This design was run with a modified .lib file in place of the original IHP SG13G2 PDK's. Gate delays, capacitances and power were changed (see the excerpt below), so these are not the results of the original IHP SG13G2. The PDK's .lef, .gds and wire RC files are unchanged.

<file path="src/rtl/alu_decode_stage.sv">
// RV32 R/I ALU decoder feeding a 2-entry output FIFO; illegal entries are counted on delivery.
// Latency 1 cycle; in_ready drops when both FIFO slots are occupied, output holds while out_ready=0.
// Backpressure: in_ready comes from registered occupancy only, so it never depends on out_ready.

module alu_decode_fifo #(
    parameter int W = 8
) (
    input  logic         clk,
    input  logic         rst,
    input  logic         flush,
    input  logic         push_vld,
    output logic         push_rdy,
    input  logic [W-1:0] push_dat,
    output logic         pop_vld,
    input  logic         pop_rdy,
    output logic [W-1:0] pop_dat
);
    logic [W-1:0] mem [2];
    logic         wr_ptr;
    logic         rd_ptr;
    logic [1:0]   count;
    logic         rdy_en;
    logic         push;
    logic         pop;

    // rdy_en keeps in_ready low during reset and raises it on the first edge afterwards
    assign push_rdy = rdy_en && (count != 2'd2);
    assign pop_vld  = (count != 2'd0);
    assign pop_dat  = mem[rd_ptr];
    assign push     = push_vld && push_rdy && !flush;
    assign pop      = pop_vld && pop_rdy;

    always_ff @(posedge clk or posedge rst) begin
        if (rst) begin
            for (int i = 0; i < 2; i++) begin
                mem[i] <= '0;
            end
            wr_ptr <= 1'b0;
            rd_ptr <= 1'b0;
            count  <= 2'd0;
            rdy_en <= 1'b0;
        end else begin
            rdy_en <= 1'b1;
            if (flush) begin
                wr_ptr <= 1'b0;
                rd_ptr <= 1'b0;
                count  <= 2'd0;
            end else begin
                if (push) begin
                    mem[wr_ptr] <= push_dat;
                    wr_ptr      <= ~wr_ptr;
                end
                if (pop) begin
                    rd_ptr <= ~rd_ptr;
                end
                if (push && !pop) begin
                    count <= count + 2'd1;
                end else if (pop && !push) begin
                    count <= count - 2'd1;
                end
            end
        end
    end
endmodule

module alu_decode_stage #(
    parameter int XLEN  = 32,
    parameter int EN_M  = 0,
    parameter int CNT_W = 16
) (
    input  logic             clk,
    input  logic             rst,
    input  logic             flush,
    input  logic             in_valid,
    output logic             in_ready,
    input  logic [XLEN-1:0]  inst,
    output logic             out_valid,
    input  logic             out_ready,
    output logic [4:0]       op,
    output logic [4:0]       rs1,
    output logic [4:0]       rs2,
    output logic [4:0]       rd,
    output logic [XLEN-1:0]  imm,
    output logic             use_imm,
    output logic             illegal,
    output logic [CNT_W-1:0] illegal_cnt
);
    localparam logic [4:0] OP_NOP = 5'd0;
    localparam logic [4:0] OP_ADD = 5'd1;
    localparam logic [4:0] OP_SUB = 5'd2;
    localparam logic [4:0] OP_SLL = 5'd3;
    localparam logic [4:0] OP_SRL = 5'd7;
    localparam logic [4:0] OP_SRA = 5'd8;
    localparam logic [4:0] OP_MUL = 5'd16;

    localparam logic [6:0] OPC_R  = 7'b0110011;
    localparam logic [6:0] OPC_I  = 7'b0010011;
    localparam logic [6:0] F7_STD = 7'b0000000;
    localparam logic [6:0] F7_ALT = 7'b0100000;
    localparam logic [6:0] F7_M   = 7'b0000001;

    typedef struct packed {
        logic [4:0]      op;
        logic [4:0]      rs1;
        logic [4:0]      rs2;
        logic [4:0]      rd;
        logic [XLEN-1:0] imm;
        logic            use_imm;
        logic            illegal;
    } dec_t;

    localparam int DEC_W = $bits(dec_t);

    dec_t       dec;
    dec_t       head;
    logic [2:0] funct3;
    logic [6:0] funct7;
    logic [6:0] opcode;
    logic       legal;
    logic [4:0] dec_op;
    logic       dec_use_imm;

    assign opcode = inst[6:0];
    assign funct3 = inst[14:12];
    assign funct7 = inst[31:25];

    function automatic logic [4:0] base_op(input logic [2:0] f3);
        case (f3)
            3'b000:  base_op = OP_ADD;
            3'b001:  base_op = OP_SLL;
            3'b010:  base_op = 5'd4;
            3'b011:  base_op = 5'd5;
            3'b100:  base_op = 5'd6;
            3'b101:  base_op = OP_SRL;
            3'b110:  base_op = 5'd9;
            default: base_op = 5'd10;
        endcase
    endfunction

    always_comb begin
        legal       = 1'b0;
        dec_op      = OP_NOP;
        dec_use_imm = 1'b0;
        if (opcode == OPC_R) begin
            if (funct7 == F7_STD) begin
                legal  = 1'b1;
                dec_op = base_op(funct3);
            end else if (funct7 == F7_ALT) begin
                if (funct3 == 3'b000) begin
                    legal  = 1'b1;
                    dec_op = OP_SUB;
                end else if (funct3 == 3'b101) begin
                    legal  = 1'b1;
                    dec_op = OP_SRA;
                end
            end else if (funct7 == F7_M && EN_M != 0) begin
                legal  = 1'b1;
                dec_op = OP_MUL + {2'b00, funct3};
            end
        end else if (opcode == OPC_I) begin
            // Shift immediates reuse the funct7 field as a qualifier; other I-ops take all 12 bits
            if (funct3 == 3'b001) begin
                legal  = (funct7 == F7_STD);
                dec_op = OP_SLL;
            end else if (funct3 == 3'b101) begin
                legal  = (funct7 == F7_STD) || (funct7 == F7_ALT);
                dec_op = (funct7 == F7_ALT) ? OP_SRA : OP_SRL;
            end else begin
                legal  = 1'b1;
                dec_op = base_op(funct3);
            end
            dec_use_imm = 1'b1;
        end

        dec.op      = legal ? dec_op : OP_NOP;
        dec.use_imm = legal ? dec_use_imm : 1'b0;
        dec.illegal = !legal;
        dec.rs1     = inst[19:15];
        dec.rs2     = inst[24:20];
        dec.rd      = inst[11:7];
        dec.imm     = {{(XLEN-12){inst[31]}}, inst[31:20]};
    end

    alu_decode_fifo #(
        .W (DEC_W)
    ) u_fifo (
        .clk      (clk),
        .rst      (rst),
        .flush    (flush),
        .push_vld (in_valid),
        .push_rdy (in_ready),
        .push_dat (dec),
        .pop_vld  (out_valid),
        .pop_rdy  (out_ready),
        .pop_dat  (head)
    );

    assign op      = head.op;
    assign rs1     = head.rs1;
    assign rs2     = head.rs2;
    assign rd      = head.rd;
    assign imm     = head.imm;
    assign use_imm = head.use_imm;
    assign illegal = head.illegal;

    always_ff @(posedge clk or posedge rst) begin
        if (rst) begin
            illegal_cnt <= '0;
        end else if (out_valid && out_ready && head.illegal && (illegal_cnt != '1)) begin
            illegal_cnt <= illegal_cnt + 1'b1;
        end
    end
endmodule

</file>
<file path="config.mk">
export PLATFORM = ihp-sg13g2
export DESIGN_NAME = alu_decode_stage
export DESIGN_NICKNAME = d
export VERILOG_FILES = /design/src/rtl/alu_decode_stage.sv
export SDC_FILE = /design/constraint.sdc
export NUM_CORES = 1
export LEC_CHECK = 0
export BUFFER_PORTS_ARGS = -buffer_cell sg13g2_buf_2
export CAP_MARGIN = 20
export CELL_PAD_IN_SITES_DETAIL_PLACEMENT = 1
export CELL_PAD_IN_SITES_GLOBAL_PLACEMENT = 2
export CORE_ASPECT_RATIO = 1.2
export CORE_MARGIN = 25
export CORE_UTILIZATION = 36
export DETAILED_ROUTE_END_ITERATION = 7
export GPL_TIMING_DRIVEN = 1
export LIB_FILES = /design/modified/sg13g2_stdcell_typ_1p20V_25C.lib
export PLACE_DENSITY_LB_ADDON = 0.1
export SLEW_MARGIN = 20
export SYNTH_ARGS = -nofsm -noshare
export SYNTH_HDL_FRONTEND = slang
export SYNTH_SLANG_ARGS = --single-unit
</file>
<file path="constraint.sdc">
create_clock -name clk -period 3.2 [get_ports clk]
set_input_delay 0.16 -clock clk [delete_from_list [all_inputs] [get_ports clk]]
set_output_delay 0.16 -clock clk [all_outputs]
set_load 0.05 [all_outputs]
</file>
<file path="ihp-sg13g2_excerpts/config.mk">
# Some lines of ihp-sg13g2/config.mk
# A value set with ?= is a default, which the design's own settings replace.
export DONT_USE_CELLS += \
sg13g2_lgcp_1 \
sg13g2_sighold \
sg13g2_slgcp_1 \
sg13g2_dfrbp_2
export IO_PLACER_V ?= Metal2
export IO_PLACER_H ?= Metal3
export CORE_MARGIN ?= 17.5
export PLACE_DENSITY ?= 0.65
export MIN_ROUTING_LAYER    ?= Metal2
export MAX_ROUTING_LAYER    ?= Metal5
</file>
<file path="ihp-sg13g2_excerpts/tech.lef">
# Some lines of ihp-sg13g2/lef/sg13g2_tech.lef
LAYER Metal2
  TYPE ROUTING ;
  DIRECTION VERTICAL ;
  PITCH 0.48 ;
  WIDTH 0.20 ;
END Metal2
LAYER Metal3
  TYPE ROUTING ;
  DIRECTION HORIZONTAL ;
  PITCH 0.42 ;
  WIDTH 0.20 ;
END Metal3
LAYER Metal4
  TYPE ROUTING ;
  DIRECTION VERTICAL ;
  PITCH 0.48 ;
  WIDTH 0.20 ;
END Metal4
LAYER Metal5
  TYPE ROUTING ;
  DIRECTION HORIZONTAL ;
  PITCH 0.42 ;
  WIDTH 0.20 ;
END Metal5
# Some lines of ihp-sg13g2/lef/sg13g2_stdcell.lef
SITE CoreSite
  CLASS CORE ;
  SIZE 0.48 BY 3.78 ;
END CoreSite
</file>
<file path="ihp-sg13g2_excerpts/setRC.tcl">
# Some lines of ihp-sg13g2/setRC.tcl
# Resistance in kohm and capacitance in pF, per um of wire. Final timing uses extracted values instead.
set_layer_rc -layer Metal2 -resistance 2.53519E-03 -capacitance 1.69121E-04
set_layer_rc -layer Metal3 -resistance 1.54329E-03 -capacitance 1.82832E-04
set_layer_rc -layer Metal4 -resistance 6.31424E-04 -capacitance 1.66454E-04
set_layer_rc -layer Metal5 -resistance 6.84051E-04 -capacitance 8.57431E-05
set_wire_rc -signal -resistance 2.07259E-03 -capacitance 1.73072E-04
set_wire_rc -clock -resistance 2.48603E-03 -capacitance 1.44812E-04
</file>
<file path="ihp-sg13g2_excerpts/modified/cells.lib">
/* modified .lib: these are not the original PDK's values */
/* Excerpt of the modified library that the flow read. Cells: for some kinds of gate, the type with
   the most instances after synthesis of run 1. It also covers part of the worst setup path after
   layout of run 1. Some of that path's arcs have their delay table, with only the index points near
   the path's slews and loads. Where several tables fit an arc's edges, the slowest sets its delay;
   tables that set no delay on this path are left out. Further tables are examples, with their first
   few index points only. Other cells, attributes and tables are omitted. */
/* /design/modified/sg13g2_stdcell_typ_1p20V_25C.lib (modified) */
library (sg13g2_stdcell_typ_1p20V_25C) {
  delay_model : table_lookup;
  capacitive_load_unit (1,pf);
  leakage_power_unit : "1pW";
  time_unit : "1ns";
  voltage_unit : "1V";
  nom_voltage : 1.2;
  power_lut_template (POWER_7x7ds1) {
    variable_1 : input_transition_time;
    variable_2 : total_output_net_capacitance;
  }
  lu_table_template (TIMING_DELAY_7x7ds1) {
    variable_1 : input_net_transition;
    variable_2 : total_output_net_capacitance;
  }
  power_lut_template (passive_POWER_7x1ds1) {
    variable_1 : input_transition_time;
  }
  cell (sg13g2_a21oi_1) {
    area : 9.072;
    cell_leakage_power : 69.831;
    pin (Y) {
      direction : "output";
      function : "!((A1*A2)+B1)";
      timing () {
        related_pin : "A1";
        timing_sense : negative_unate;
        timing_type : combinational;
        cell_rise (TIMING_DELAY_7x7ds1) {
          index_1 ("0.0186, 0.0966");
          index_2 ("0.001, 0.0234, 0.039");
          values ( \
            "0.068958, 0.262693, 0.395042", \
            "0.106792, 0.310408, 0.44338" \
          );
        }
      }
    }
    pin (A1) {
      direction : "input";
      capacitance : 0.00343587;
    }
    pin (A2) {
      direction : "input";
      capacitance : 0.00347642;
    }
    pin (B1) {
      direction : "input";
      capacitance : 0.00328125;
    }
  }
  cell (sg13g2_and2_1) {
    area : 9.072;
    cell_leakage_power : 74.3094;
    pin (X) {
      direction : "output";
      function : "(A*B)";
      timing () {
        related_pin : "A";
        timing_sense : positive_unate;
        timing_type : combinational;
        cell_rise (TIMING_DELAY_7x7ds1) {
          index_1 ("0.0186, 0.0966");
          index_2 ("0.001, 0.0234");
          values ( \
            "0.0974573, 0.198571", \
            "0.144776, 0.24732" \
          );
        }
      }
    }
    pin (A) {
      direction : "input";
      capacitance : 0.00233916;
    }
    pin (B) {
      direction : "input";
      capacitance : 0.00233323;
    }
  }
  cell (sg13g2_buf_1) {
    area : 7.2576;
    cell_leakage_power : 55.1585;
    pin (X) {
      direction : "output";
      function : "A";
      timing () {
        related_pin : "A";
        timing_sense : positive_unate;
        timing_type : combinational;
        cell_rise (TIMING_DELAY_7x7ds1) {
          index_1 ("0.174, 0.3294");
          index_2 ("0.039, 0.0648, 0.108");
          values ( \
            "0.392248, 0.523891, 0.743807", \
            "0.45052, 0.581569, 0.801227" \
          );
        }
      }
      internal_power () {
        related_pin : "A";
        rise_power (POWER_7x7ds1) {
          index_1 ("0.0186, 0.0966, 0.174");
          index_2 ("0.001, 0.0234");
          values ( \
            "0.00537155, 0.00575695", \
            "0.00511647, 0.00543236", \
            "0.00515218, 0.00538392" \
          );
        }
      }
    }
    pin (A) {
      direction : "input";
      capacitance : 0.0026029;
    }
  }
  cell (sg13g2_buf_2) {
    area : 9.072;
    pin (X) {
      direction : "output";
      function : "A";
      timing () {
        related_pin : "A";
        timing_sense : positive_unate;
        timing_type : combinational;
        cell_rise (TIMING_DELAY_7x7ds1) {
          index_1 ("0.3294, 0.6408");
          index_2 ("0.001, 0.0468, 0.078");
          values ( \
            "0.279609, 0.420382, 0.499202", \
            "0.367715, 0.526581, 0.604573" \
          );
        }
        cell_fall (TIMING_DELAY_7x7ds1) {
          index_1 ("0.0186, 0.0966");
          index_2 ("0.0468, 0.078");
          values ( \
            "0.224299, 0.288602", \
            "0.293073, 0.357531" \
          );
        }
      }
    }
    pin (A) {
      direction : "input";
      capacitance : 0.00301215;
    }
  }
  cell (sg13g2_dfrbpq_1) {
    area : 48.9888;
    cell_leakage_power : 418.623;
    pin (Q) {
      direction : "output";
      function : "IQ";
      timing () {
        related_pin : "CLK";
        timing_sense : non_unate;
        timing_type : rising_edge;
        cell_rise (TIMING_DELAY_7x7ds1) {
          index_1 ("0.0186, 0.0966, 0.174");
          index_2 ("0.039, 0.0648, 0.108");
          values ( \
            "0.381416, 0.484908, 0.657049", \
            "0.436513, 0.53949, 0.711744", \
            "0.473286, 0.576248, 0.748449" \
          );
        }
      }
    }
    pin (CLK) {
      direction : "input";
      capacitance : 0.0025758;
      internal_power () {
        rise_power (passive_POWER_7x1ds1) {
          index_1 ("0.0186, 0.0966, 0.174");
          values ( \
            "0.010384, 0.0100209, 0.0100457" \
          );
        }
      }
    }
    pin (D) {
      direction : "input";
      capacitance : 0.00132025;
    }
    pin (RESET_B) {
      direction : "input";
      capacitance : 0.00473059;
    }
    ff (IQ,IQN) {
      clear : "RESET_B'";
      clocked_on : "CLK";
      next_state : "D";
    }
  }
  cell (sg13g2_inv_1) {
    area : 5.4432;
    cell_leakage_power : 38.432;
    pin (Y) {
      direction : "output";
      function : "!(A)";
      timing () {
        related_pin : "A";
        timing_sense : negative_unate;
        timing_type : combinational;
        cell_rise (TIMING_DELAY_7x7ds1) {
          index_1 ("0.0186, 0.0966");
          index_2 ("0.001, 0.0234");
          values ( \
            "0.0205647, 0.0848969", \
            "0.0398334, 0.127379" \
          );
        }
      }
    }
    pin (A) {
      direction : "input";
      capacitance : 0.00364166;
    }
  }
  cell (sg13g2_mux2_1) {
    area : 18.144;
    cell_leakage_power : 145.34;
    pin (X) {
      direction : "output";
      function : "(!S*A0)+(S*A1)";
      timing () {
        related_pin : "S";
        timing_sense : negative_unate;
        timing_type : combinational;
        when : "(A0 * !A1)";
        cell_fall (TIMING_DELAY_7x7ds1) {
          index_1 ("0.0966, 0.174, 0.3294");
          index_2 ("0.001, 0.0234, 0.039");
          values ( \
            "0.300986, 0.416495, 0.47993", \
            "0.338216, 0.453518, 0.517214", \
            "0.391619, 0.507085, 0.570607" \
          );
        }
      }
      internal_power () {
        related_pin : "S";
        rise_power (POWER_7x7ds1) {
          index_1 ("0.0186, 0.0966");
          index_2 ("0.001, 0.0234");
          values ( \
            "0.00599067, 0.00624186", \
            "0.00593038, 0.00616884" \
          );
        }
      }
    }
    pin (A0) {
      direction : "input";
      capacitance : 0.00325324;
    }
    pin (A1) {
      direction : "input";
      capacitance : 0.00337499;
    }
    pin (S) {
      direction : "input";
      capacitance : 0.00590886;
    }
  }
  cell (sg13g2_nand2_1) {
    area : 7.2576;
    cell_leakage_power : 68.2463;
    pin (Y) {
      direction : "output";
      function : "!(A*B)";
      timing () {
        related_pin : "A";
        timing_sense : negative_unate;
        timing_type : combinational;
        cell_rise (TIMING_DELAY_7x7ds1) {
          index_1 ("0.0186, 0.0966");
          index_2 ("0.001, 0.0234, 0.039");
          values ( \
            "0.0268072, 0.102495, 0.153513", \
            "0.0515726, 0.152825, 0.205663" \
          );
        }
      }
    }
    pin (A) {
      direction : "input";
      capacitance : 0.00366513;
    }
    pin (B) {
      direction : "input";
      capacitance : 0.00378221;
    }
  }
  cell (sg13g2_nor2_1) {
    area : 7.2576;
    cell_leakage_power : 61.3634;
    pin (Y) {
      direction : "output";
      function : "!(A+B)";
      timing () {
        related_pin : "A";
        timing_sense : negative_unate;
        timing_type : combinational;
        cell_rise (TIMING_DELAY_7x7ds1) {
          index_1 ("0.0186, 0.0966");
          index_2 ("0.001, 0.0234, 0.039");
          values ( \
            "0.0734088, 0.302605, 0.459718", \
            "0.114819, 0.35707, 0.514712" \
          );
        }
      }
    }
    pin (A) {
      direction : "input";
      capacitance : 0.00337515;
    }
    pin (B) {
      direction : "input";
      capacitance : 0.00324016;
    }
  }
  cell (sg13g2_o21ai_1) {
    area : 9.072;
    cell_leakage_power : 74.7176;
    pin (Y) {
      direction : "output";
      function : "!((A1+A2)*B1)";
      timing () {
        related_pin : "A1";
        timing_sense : negative_unate;
        timing_type : combinational;
        cell_rise (TIMING_DELAY_7x7ds1) {
          index_1 ("0.0186, 0.0966, 0.174");
          index_2 ("0.001, 0.0234, 0.039");
          values ( \
            "0.0715204, 0.239281, 0.354153", \
            "0.102023, 0.273954, 0.389129", \
            "0.121856, 0.303629, 0.419225" \
          );
        }
      }
    }
    pin (A1) {
      direction : "input";
      capacitance : 0.00333783;
    }
    pin (A2) {
      direction : "input";
      capacitance : 0.00330719;
    }
    pin (B1) {
      direction : "input";
      capacitance : 0.00317753;
    }
  }
  cell (sg13g2_or4_1) {
    area : 14.5152;
    cell_leakage_power : 48.4025;
    pin (X) {
      direction : "output";
      function : "(A+B+C+D)";
      timing () {
        related_pin : "A";
        timing_sense : positive_unate;
        timing_type : combinational;
        cell_rise (TIMING_DELAY_7x7ds1) {
          index_1 ("0.0186, 0.0966, 0.174");
          index_2 ("0.001, 0.0234, 0.039");
          values ( \
            "0.10065, 0.204415, 0.27025", \
            "0.164839, 0.268376, 0.334234", \
            "0.209195, 0.314572, 0.38019" \
          );
        }
      }
    }
    pin (A) {
      direction : "input";
      capacitance : 0.00346772;
    }
    pin (B) {
      direction : "input";
      capacitance : 0.00334618;
    }
    pin (C) {
      direction : "input";
      capacitance : 0.00330228;
    }
    pin (D) {
      direction : "input";
      capacitance : 0.00319227;
    }
  }
  cell (sg13g2_tiehi) {
    area : 7.2576;
    cell_leakage_power : 39.4849;
    pin (L_HI) {
      direction : "output";
      function : "1";
    }
  }
  cell (sg13g2_xor2_1) {
    area : 14.5152;
    cell_leakage_power : 144.157;
    pin (X) {
      direction : "output";
      function : "(A^B)";
      timing () {
        related_pin : "A";
        timing_sense : non_unate;
        timing_type : combinational;
        cell_rise (TIMING_DELAY_7x7ds1) {
          index_1 ("0.0186, 0.0966");
          index_2 ("0.001, 0.0234, 0.039");
          values ( \
            "0.0769313, 0.249774, 0.368153", \
            "0.114415, 0.293135, 0.411899" \
          );
        }
      }
    }
    pin (A) {
      direction : "input";
      capacitance : 0.00677942;
    }
    pin (B) {
      direction : "input";
      capacitance : 0.00606002;
    }
  }
}
</file>
(results with the modified .lib)
**The excerpt's cells in the synthesized netlist of run 1**

Instances and area:

| cell | count | total area (um2) |
|---|---|---|
| dfrbpq_1 | 77 | 3,772.1 |
| mux2_1 | 72 | 1,306.4 |
| buf_1 | 31 | 225.0 |
| a21oi_1 | 21 | 190.5 |
| nand2_1 | 21 | 152.4 |
| nor2_1 | 17 | 123.4 |
| o21ai_1 | 16 | 145.2 |
| inv_1 | 7 | 38.1 |
| and2_1 | 6 | 54.4 |
| xor2_1 | 5 | 72.6 |
| buf_2 | 2 | 18.1 |
| or4_1 | 1 | 14.5 |
| tiehi | 1 | 7.3 |
| types not in the excerpt (22) | 60 | 709.4 |
| total | 337 | 6,829.4 |

**Slew, load and delay along the final worst setup path of run 1**

With extracted wires. A load is pins plus wire; the timer also models wire resistance, so a delay can differ from the table's value at that load.

- Path kind: register -> output
- Launch clock arrival: 0.6260 ns

Arcs:

| cell | arc | edge in and out | input wire delay (ns) | input transition (ns) | fanout | load capacitance (pF) | cell delay (ns) | output arrival (ns) |
|---|---|---|---|---|---|---|---|---|
| dfrbpq_1 | CLK->Q | rise->rise | 0.0000 | 0.0640 | 7 | 0.0488 | 0.4523 | 1.0783 |
| buf_1 | A->X | rise->rise | 0.0003 | 0.2910 | 6 | 0.0442 | 0.4621 | 1.5406 |
| buf_2 | A->X | rise->rise | 0.0010 | 0.3398 | 8 | 0.0582 | 0.4524 | 1.9940 |
| mux2_1 | S->X | rise->fall | 0.0005 | 0.2329 | 2 | 0.0077 | 0.3927 | 2.3872 |
| buf_2 | A->X | fall->fall | 0.0001 | 0.0829 | 1 | 0.0543 | 0.2960 | 2.6832 |

- Arrival: 2.6840 ns
- Required time: 3.0400 ns
- Setup slack: 0.3560 ns

(results with the modified .lib)
==> results of run 1 <==
==> flip-flops by register name, indices dropped and copies added, names as in the netlist <==
name           flops
u_fifo.mem        56
u_fifo.count       2
u_fifo.wr_ptr      1
u_fifo.rdy_en      1
u_fifo.rd_ptr      1
illegal_cnt       16
==> routing by layer <==
metal,global-route usage,part of all wire,vias to the layer above
Metal3,0.09229,0.46,5
Metal2,0.1421,0.54,1292
Metal1,-,-,1500
Metal5,0,0,-
Metal4,0,0.00082,0
==> worst paths after layout <==
path | from | endpoint | depth (start not counted)
worst max-delay path | u_fifo.rd_ptr$_DFFE_PP0P_ | imm[4] | 4
worst min-delay path | inst[0] | u_fifo.mem[103]$_DFFE_PP0P_ | 5
worst max register to register | u_fifo.rd_ptr$_DFFE_PP0P_ | illegal_cnt[14]$_DFFE_PP0P_ | 6
worst min register to register | u_fifo.mem[104]$_DFFE_PP0P_ | u_fifo.mem[104]$_DFFE_PP0P_ | 2
max in group asynchronous | rst | u_fifo.mem[49]$_DFFE_PP0P_ | 6
min in group asynchronous | rst | u_fifo.mem[42]$_DFFE_PP0P_ | 3
==> synth_stat cells, types with 2 or more instances <==
| cell type | instances | share of area |
|---|---|---|
| nand2_2 | 2 | 0.0032 |
| nand4_1 | 9 | 0.014 |
| mux2_1 | 72 | 0.19 |
| mux2_2 | 4 | 0.012 |
| and2_1 | 6 | 0.0080 |
| a21oi_1 | 21 | 0.028 |
| nor2b_1 | 5 | 0.0066 |
| nand2_1 | 21 | 0.022 |
| nor3_2 | 2 | 0.0048 |
| buf_8 | 2 | 0.0069 |
| nor3_1 | 6 | 0.0080 |
| xnor2_1 | 4 | 0.0085 |
| xor2_1 | 5 | 0.011 |
| nor2_1 | 17 | 0.018 |
| nand3_1 | 5 | 0.0066 |
| dfrbpq_1 | 77 | 0.55 |
| buf_1 | 31 | 0.033 |
| inv_1 | 7 | 0.0056 |
| a21o_1 | 2 | 0.0037 |
| buf_2 | 2 | 0.0027 |
| nand2b_1 | 8 | 0.011 |
| o21ai_1 | 16 | 0.021 |
==> stage by stage <==
| stage | area [um^2] | utilization | hold WS (ns) | power, W | std cells |
|---|---|---|---|---|---|
| 3_3_place_gp | 7706 | 0.4172 | 0.3823 | 0.002171 | 437 |
| 5_1_grt | 8901 | 0.4820 | 0.04544 | 0.003344 | 484 |
| 4_1_cts | 8900 | 0.4819 | 0.004103 | 0.003263 | 484 |
| 6_report | 8901 | 0.4820 | 0.03427 | 0.003227 | 484 |
| 3_5_place_dp | 7720 | 0.4180 | 0.3886 | 0.002179 | 439 |
| 2_1_floorplan | 6829 | - | 0.2379 | 0.001996 | 337 |
==> logic make-up (layout without fill, tap and decap cells) <==
family                    Yosys count  count (layout)  share of synthesized area
and+or+nand+nor                    90              90                     0.1188
DFF                                77              77                     0.5523
muxes                              76              76                     0.2030
buffers and inverters              43             190                    0.05021
AOI/OAI and AO/OA                  40              40                    0.05446
xor gates and xnor gates            9               9                    0.01913
other                               2               2                   0.002125
==> worst reg2reg max path: cells and delay by family, from the launching register on <==
family / cells / stage delay [ns]
simple gates: 4 / 1.24
flops: 1 / 0.45
mux: 2 / 0.66
==> final cells by class <==
type	instances	area (um^2)	area share
tie	2	14.52	0.001631
multi-input combinational	215	2700	0.3033
timing repair buffer	163	1606	0.1804
clock buffer	20	771.1	0.08663
inverter	7	38.10	0.004280
sequential	77	3772	0.4238
==> timing repair <==
action	in CTS	in global routing
resized for setup	0	1
hold buffers	25	0
setup endpoints to repair	0	8
hold endpoints to repair	49	0
==> report_power, final <==
group / internal (W) / total, W / switching, W
clock: 0.000744 / 0.00106 / 0.000320
sequential: 0.00143 / 0.00150 / 0.0000794
combinational: 0.000206 / 0.000658 / 0.000452
total: 0.00238 / 0.00323 / 0.000851
==> results.sh, run 1 <==
export IMPL_status="complete, but fails checks"
export IMPL_violations="max-fanout violations"
export IMPL_grt_usage=0.05713
export IMPL_drive_above_1_share=0.2789
export IMPL_setup_slack_ns=0.3560
export IMPL_critPathCaptureType="output pin"
export IMPL_maxCapViolCount=0
export IMPL_dr_wl_metal3_um=6707
export IMPL_numCtsBuffers=17
export IMPL_nFillCells=1182
export IMPL_syn_inst=337
export IMPL_grt_pass1_wl_um=22260
export IMPL_drv_fanout=1
export IMPL_cts_setup_buffers=0
export IMPL_synth_main_ff_cell="dfrbpq_1"
export IMPL_ys_ff_latch=77
export IMPL_antenna_found_initial=0
export IMPL_portBuffers=107
export IMPL_area_delta_synth_final_pct=30.34
export IMPL_clock_sinks=77
export IMPL_grt_pass1_vias=3182
export IMPL_max_freq_mhz=351.6
export IMPL_rows=39
export IMPL_slew_headroom=0.7870
export IMPL_layout_common_cells="buf_2 (108), dfrbpq_1 (77), mux2_1 (72)"
export IMPL_finalSetupViolCount=0
export IMPL_cpMostUsedCell="buf_2"
export IMPL_wirelength_um=14610
export IMPL_clk_pin_slew_ns=0.07
export IMPL_wl_metal4_um=12
export IMPL_path_class="reg -> out"
export IMPL_syn_avg_cell_area_um2=20.27
export IMPL_critical_path_slowest_cell="buf_1"
export IMPL_drtIter0Drc=103
export IMPL_cpPeakStageDelay_ns=0.46
export IMPL_insertion_delay_ns=0.63
export IMPL_vias=2797
export IMPL_rrSetupSlack_ns=0.69
export IMPL_crit_chain="buf_1 -> buf_2 -> mux2_1 -> buf_2"
export IMPL_wl_per_cell_um=30.19
export IMPL_ant_nets=0
export IMPL_leakage_nw=421.1
export IMPL_rsz0062_at_grt="false"
export IMPL_clockRootBuffer="buf_8"
export IMPL_viasPerCell=5.779
export IMPL_required_ns=3.04
export IMPL_mostFrequentLayoutCell="buf_2"
export IMPL_start_util=0.3698
export IMPL_core_um2=18470
export IMPL_synth_warnings=1
export IMPL_drtPass1Iterations=4
export IMPL_p_per_area_nw_per_um2=362.6
export IMPL_drc_errors=0
export IMPL_yosysUniqueCellTypes=35
export IMPL_overflow=0
export IMPL_worstSetupStartpointType="flop"
export IMPL_die_x_um=175.7
export IMPL_syn_num_nets=374
export IMPL_finalCritPeriodShare=0.8887
export IMPL_slew_viol_final=0
export IMPL_fin_nets=520
export IMPL_die_h_um=200.9
export IMPL_ir_drop_v=0.004005
export IMPL_ys_seq_area_frac=0.5523
export IMPL_fin_crit_ns=2.844
export IMPL_dieArea_um2=35300
export IMPL_syn_area_um2=6829
export IMPL_cts_htree_levels=4
export IMPL_crit_family="buffers and inverters"
export IMPL_cts_tree="built"
export IMPL_cp_data_arrival_time_ns=2.68
export IMPL_crit_fanout=8
export IMPL_grt_max_degree=17
export IMPL_diodes=0
export IMPL_setup_tns_ns=0
export IMPL_num_io_pins=109
export IMPL_tap_cells=0
export IMPL_dp_slack_ns=0.7110
export IMPL_clockBufferDepth=2
export IMPL_hold_class="in -> reg"
export IMPL_dp_hpwl_um=11650
export IMPL_tightest_slew_ns=0.5340
export IMPL_gp_congestion=0.5639
export IMPL_fin_skew_ns=0.004916
export IMPL_hold_viol_final=0
export IMPL_path_buf_inv=3
export IMPL_wl_metal2_um=7891
Note: power is estimated with default switching activity, not from simulation.
==> inputs of run 2 (changes only) <==
CORE_ASPECT_RATIO = unset   (was 1.2)
(results with the modified .lib)
==> run 2 against run 1 <==
Compared with the run above:
- the flow still finishes with violations (max-fanout violations)
- utilization fell by 2.5 points
- final cell count fell by 0.83%
- design area fell by 4.0%
- clock power fell by 40%
- critical endpoint unchanged
- highest routed layer unchanged
==> results.sh, run 2 (same netlist as run 1, synthesis figures left out) <==
export IMPL_status="complete, but fails checks"
export IMPL_violations="max-fanout violations"
export IMPL_diodes=0
export IMPL_numCtsBuffers=17
export IMPL_setup_slack_ns=0.2340
export IMPL_grt_max_degree=17
export IMPL_ir_drop_v=0.002375
export IMPL_drc_errors=0
export IMPL_max_freq_mhz=337.2
export IMPL_clock_sinks=77
export IMPL_drtPass1Iterations=4
export IMPL_tap_cells=0
export IMPL_cts_tree="built"
export IMPL_grt_usage=0.05658
export IMPL_clockBufferDepth=2
export IMPL_cp_data_arrival_time_ns=2.81
export IMPL_crit_chain="buf_2 -> buf_1 -> mux2_1 -> buf_2"
export IMPL_wl_metal4_um=36
export IMPL_rsz0062_at_grt="false"
export IMPL_cts_htree_levels=4
export IMPL_cts_setup_buffers=0
export IMPL_dieArea_um2=35240
export IMPL_finalSetupViolCount=0
export IMPL_num_io_pins=109
export IMPL_rrSetupSlack_ns=0.62
export IMPL_required_ns=3.04
export IMPL_ant_nets=0
export IMPL_dp_hpwl_um=11300
export IMPL_overflow=0
export IMPL_path_class="reg -> out"
export IMPL_finalCritPeriodShare=0.9269
export IMPL_clockRootBuffer="buf_4"
export IMPL_clk_pin_slew_ns=0.08
export IMPL_gp_congestion=0.5192
export IMPL_drtIter0Drc=121
export IMPL_leakage_nw=439.9
export IMPL_fin_util=0.4574
export IMPL_rr_worst_depth=6
export IMPL_wirelength_um=14570
export IMPL_antenna_found_initial=0
export IMPL_regMostFlops="u_fifo.mem"
export IMPL_grt_pass1_vias=3201
export IMPL_hold_worst_slack_ns=0.02536
export IMPL_worst_hold_path_endpoint="u_fifo.mem[1]$_DFFE_PP0P_"
export IMPL_nFillCells=1209
export IMPL_slew_headroom=0.7152
export IMPL_top_regs="u_fifo.mem x56, illegal_cnt x16, u_fifo.count x2"
export IMPL_tightest_slew_ns=0.7141
export IMPL_die_x_um=187.7
export IMPL_critical_path_slowest_cell="dfrbpq_1"
export IMPL_crit_fanout=8
export IMPL_rows=36
export IMPL_core_um2=18680
export IMPL_largest_register_ffs=56
export IMPL_start_util=0.3656
export IMPL_wl_metal2_um=8367
export IMPL_p_total_w=0.002791
export IMPL_path_buf_inv=3
export IMPL_hold_class="in -> reg"
export IMPL_dr_wl_metal3_um=6167
export IMPL_mostFrequentLayoutCell="buf_2"
export IMPL_drv_fanout=1
export IMPL_topRoutingLayerUsed="Metal4"
export IMPL_vias=2797
export IMPL_wl_per_cell_um=30.36
export IMPL_r2r_end="illegal_cnt[14]$_DFFE_PP0P_"
export IMPL_cpMostUsedCell="buf_2"
export IMPL_portBuffers=107
export IMPL_min_delay_path_depth=4
export IMPL_area_delta_synth_final_pct=25.11
export IMPL_fin_nets=516
export IMPL_regToRegStartpoint="u_fifo.rd_ptr$_DFFE_PP0P_"
export IMPL_p_per_area_nw_per_um2=326.7
export IMPL_dp_slack_ns=0.6240
export IMPL_min_delay_start="inst[5]"
export IMPL_insertion_delay_ns=0.71
export IMPL_cpPeakStageDelay_ns=0.51
export IMPL_layout_common_cells="buf_2 (113), dfrbpq_1 (77), mux2_1 (71)"
export IMPL_crit_family="buffers and inverters"
export IMPL_maxCapViolCount=0
export IMPL_drive_above_1_share=0.2938
export IMPL_setup_tns_ns=0
export IMPL_hold_viol_final=0
export IMPL_grt_pass1_wl_um=22890
export IMPL_critPathCaptureType="output pin"
export IMPL_slew_viol_final=0
export IMPL_die_h_um=187.7
export IMPL_worstSetupStartpointType="flop"
export IMPL_startpoint="u_fifo.rd_ptr$_DFFE_PP0P_"
export IMPL_fin_crit_ns=2.966
export IMPL_fin_skew_ns=0.006071
export IMPL_viasPerCell=5.827
[run 2: changes by cell type in the layout (fill, tap and decap cells not counted), sizes merged]
cell and change:
dlygate4sd3 +2, buf -6
[run 2: metal layers]
| layer | vias to the layer above | track usage |
|---|---|---|
| Metal4 | 0 | 0 |
| Metal5 | - | 0 |
| Metal3 | 10 | 0.08639 |
| Metal1 | 1492 | - |
| Metal2 | 1295 | 0.1466 |
[run 2: worst max path at each step]
stage                                              to  slack, ns  cells past startpoint
after floorplan                               imm[12]       0.35                      4
after global placement    illegal_cnt[14]$_DFFE_PP0P_       0.73                      6
after detailed placement  illegal_cnt[14]$_DFFE_PP0P_       0.62                      6
after CTS                                      rs2[4]       0.06                      4
after global routing                          imm[29]       0.02                      4
final                                          imm[4]       0.23                      4
[run 2: repair_timing]
action,4_1_cts,5_1_grt
endpoints found under the setup margin,10,20
hold buffers,27,0
endpoints found under the hold margin,53,0
gates resized for setup,1,3
[run 2: area by class of cell]
| type | instances | area (um^2) | area share |
|---|---|---|---|
| Clock buffer | 20 | 413.7 | 0.04842 |
| Timing Repair Buffer | 159 | 1604 | 0.1877 |
| Tie cell | 2 | 14.52 | 0.001699 |
| Multi-Input combinational cell | 215 | 2702 | 0.3162 |
| Inverter | 7 | 38.10 | 0.004460 |
| Sequential cell | 77 | 3772 | 0.4415 |
[run 2: worst register-to-register path, stage by stage, from the launching register on]
cell and delay, ns:
dfrbpq_1 0.51, mux2_2 0.37, nor2b_2 0.28, nand4_1 0.36, nor3_2 0.33, and2_1 0.25, mux2_1 0.30
[run 2: metrics by stage]
step / std cells / area, um^2
6_report: 480 / 8544
2_1_floorplan: 337 / 6829
5_1_grt: 480 / 8544
3_3_place_gp: 433 / 7682
3_5_place_dp: 433 / 7682
4_1_cts: 480 / 8539
[run 2: power breakdown]
group / switching (W) / internal (W)
Sequential: 0.0000764 / 0.00142
Combinational: 0.000451 / 0.000208
Clock: 0.000253 / 0.000381
==> inputs of run 3 (changes only) <==
CELL_PAD_IN_SITES_DETAIL_PLACEMENT = unset   (was 1)
CELL_PAD_IN_SITES_GLOBAL_PLACEMENT = unset   (was 2)
CORE_UTILIZATION = 53   (was 36)
PLACE_DENSITY = 0.81   (was unset)
PLACE_DENSITY_LB_ADDON = unset   (was 0.1)
(results with the modified .lib)
==> run 3 against run 2 <==
Compared with the run above:
- design area increased by 0.51%
- the flow still finishes with violations (max-fanout violations)
- hold slack improved by 0.044 ns
- setup slack got worse by 0.043 ns
- register-to-register slack improved by 0.04 ns
- critical path depth increased by 5
- largest power group unchanged
==> results.sh, run 3 (same netlist as run 1, synthesis figures left out) <==
export IMPL_status="complete, but fails checks"
export IMPL_violations="max-fanout violations"
export IMPL_tap_cells=0
export IMPL_diodes=0
export IMPL_top_regs="u_fifo.mem x56, illegal_cnt x16, u_fifo.count x2"
export IMPL_regMostFlops="u_fifo.mem"
export IMPL_grt_max_degree=17
export IMPL_cpPeakStageDelay_ns=0.83
export IMPL_worstSetupStartpointType="input pin"
export IMPL_core_um2=12370
export IMPL_grt_usage=0.07324
export IMPL_clockBufferDepth=2
export IMPL_p_switching_w=0.0007805
export IMPL_area_delta_synth_final_pct=25.74
export IMPL_fin_nets=520
export IMPL_antenna_found_initial=0
export IMPL_cts_htree_levels=4
export IMPL_drtPass1Iterations=4
export IMPL_min_delay_start="inst[6]"
export IMPL_drive_above_1_share=0.2769
export IMPL_wirelength_um=13970
export IMPL_ant_nets=0
export IMPL_rrSetupSlack_ns=0.66
export IMPL_worst_hold_path_endpoint="u_fifo.mem[1]$_DFFE_PP0P_"
export IMPL_dp_hpwl_um=10720
export IMPL_die_x_um=163.5
export IMPL_crit_chain="dlygate4sd3_1 -> buf_2 -> or4_1 -> nor3_1 -> a21oi_1 -> a21oi_1 -> nand4_1 -> dlygate4sd3_1 -> o21ai_1"
export IMPL_grt_pass1_vias=3033
export IMPL_comb_power_share=0.238
export IMPL_dieArea_um2=26740
export IMPL_dr_wl_metal3_um=5505
export IMPL_cts_hold_buf=30
export IMPL_regToRegStartpoint="u_fifo.rd_ptr$_DFFE_PP0P_"
export IMPL_drc_errors=0
export IMPL_drtIter0Drc=142
export IMPL_r2r_end="illegal_cnt[14]$_DFFE_PP0P_"
export IMPL_portBuffers=107
export IMPL_required_ns=3.72
export IMPL_insertion_delay_ns=0.71
export IMPL_place_area_um2=7684
export IMPL_min_delay_path_depth=6
export IMPL_cp_data_arrival_time_ns=3.53
export IMPL_cts_tree="built"
export IMPL_regArea_um2=3772
export IMPL_clock_sinks=77
export IMPL_largest_register_ffs=56
export IMPL_layout_common_cells="buf_2 (107), dfrbpq_1 (77), mux2_1 (72)"
export IMPL_drv_fanout=1
export IMPL_fin_crit_ns=3.009
export IMPL_crit_fanout=5
export IMPL_hold_class="in -> reg"
export IMPL_path_buf_inv=3
export IMPL_finalSetupViolCount=0
export IMPL_leakage_nw=199.5
export IMPL_viasPerCell=5.860
export IMPL_start_util=0.5523
export IMPL_setup_tns_ns=0
export IMPL_num_io_pins=109
export IMPL_wl_per_cell_um=28.86
export IMPL_clk_pin_slew_ns=0.08
export IMPL_pwr_share_clk=0.225
export IMPL_max_freq_mhz=332.3
export IMPL_multi_input_area_um2=2700
export IMPL_die_h_um=163.5
export IMPL_mostFrequentLayoutCell="buf_2"
export IMPL_path_class="in -> reg"
export IMPL_maxCapViolCount=0
export IMPL_cts_resized=0
export IMPL_clockRootBuffer="buf_4"
export IMPL_crit_family="buffers and inverters"
export IMPL_design_area_um2=8588
export IMPL_slew_headroom=0.7731
export IMPL_cts_setup_buffers=0
export IMPL_nFillCells=568
export IMPL_rows=29
export IMPL_grt_pass1_wl_um=21640
export IMPL_finalCritPeriodShare=0.9404
export IMPL_switching_share=0.2796
export IMPL_rsz0062_at_grt="false"
export IMPL_hold_viol_final=0
export IMPL_p_per_area_nw_per_um2=325.1
export IMPL_p_int_w=0.002011
export IMPL_ir_drop_v=0.002973
export IMPL_fin_skew_ns=0.004478
export IMPL_critical_path_slowest_cell="dlygate4sd3_1"
export IMPL_rr_worst_depth=6
export IMPL_tightest_slew_ns=0.5689
export IMPL_vias=2836
export IMPL_overflow=0
export IMPL_gp_congestion=0.5449
export IMPL_seqPwrFrac=0.537
export IMPL_wl_metal4_um=144
export IMPL_critPathCaptureType="flop"
export IMPL_wl_metal2_um=8317
export IMPL_numCtsBuffers=17
export IMPL_slew_viol_final=0
==> run 3: changes by cell type in the layout (fill, tap and decap cells not counted) <==
cell	change
dlygate4sd3_1	+3
buf_1	+7
mux2_1	+1
mux2_2	-1
buf_2	-6
==> run 3: layer usage <==
layer | global-route usage | up-vias | part of all wire
Metal5 | 0 | - | 0
Metal4 | 0 | 0 | 0.010
Metal3 | 0.1004 | 35 | 0.39
Metal2 | 0.2049 | 1296 | 0.60
Metal1 | - | 1505 | -
==> run 3: per-stage QoR <==
step	utilization	setup WS (ns)	total power, W	cells	hold slack (ns)
3_5_place_dp	0.6214	0.6647	0.002176	434	0.3905
6_report	0.6945	0.1907	0.002792	484	0.06976
5_1_grt	0.6945	0.002211	0.002898	484	0.06671
3_3_place_gp	0.6214	0.7329	0.002157	434	0.3828
4_1_cts	0.6945	0.2919	0.002808	484	0.04847
2_1_floorplan	-	0.3473	0.001996	337	0.2379
==> run 3: cell type report <==
class                           count  share of cell area
Sequential cell                    77              0.4393
Multi-Input combinational cell    215              0.3144
Timing Repair Buffer              163              0.1921
Clock buffer                       20             0.04817
Inverter                            7            0.004437
Tie cell                            2            0.001690
==> run 3: worst reg2reg max path: stages, from the launching register on <==
cell and delay (ns):
dfrbpq_1 0.47, mux2_2 0.35, nor2b_2 0.27, nand4_1 0.38, nor3_2 0.33, and2_1 0.25
mux2_1 0.32
==> run 3: worst max-delay path by stage <==
stage                         startpoint                     endpoint  slack, ns  cells after the start
2_1_floorplan  u_fifo.rd_ptr$_DFFE_PP0P_                      imm[12]       0.35                      4
3_3_place_gp                    in_valid   u_fifo.mem[93]$_DFFE_PP0P_       0.73                      6
3_5_place_dp                    in_valid   u_fifo.mem[95]$_DFFE_PP0P_       0.66                      6
4_1_cts                         inst[31]  u_fifo.mem[105]$_DFFE_PP0P_       0.29                      9
5_1_grt                         inst[25]   u_fifo.mem[51]$_DFFE_PP0P_      0.002                      9
6_report                        inst[25]   u_fifo.mem[51]$_DFFE_PP0P_       0.19                      9
==> run 3: power groups by stage <==
stage	Combinational, W	Sequential [W]	Clock, W
2_1_floorplan	0.000451	0.00154	0
3_3_place_gp	0.000636	0.00152	0
3_5_place_dp	0.000649	0.00153	0
4_1_cts	0.000670	0.00150	0.000637
5_1_grt	0.000703	0.00151	0.000684
6_report	0.000665	0.00150	0.000627
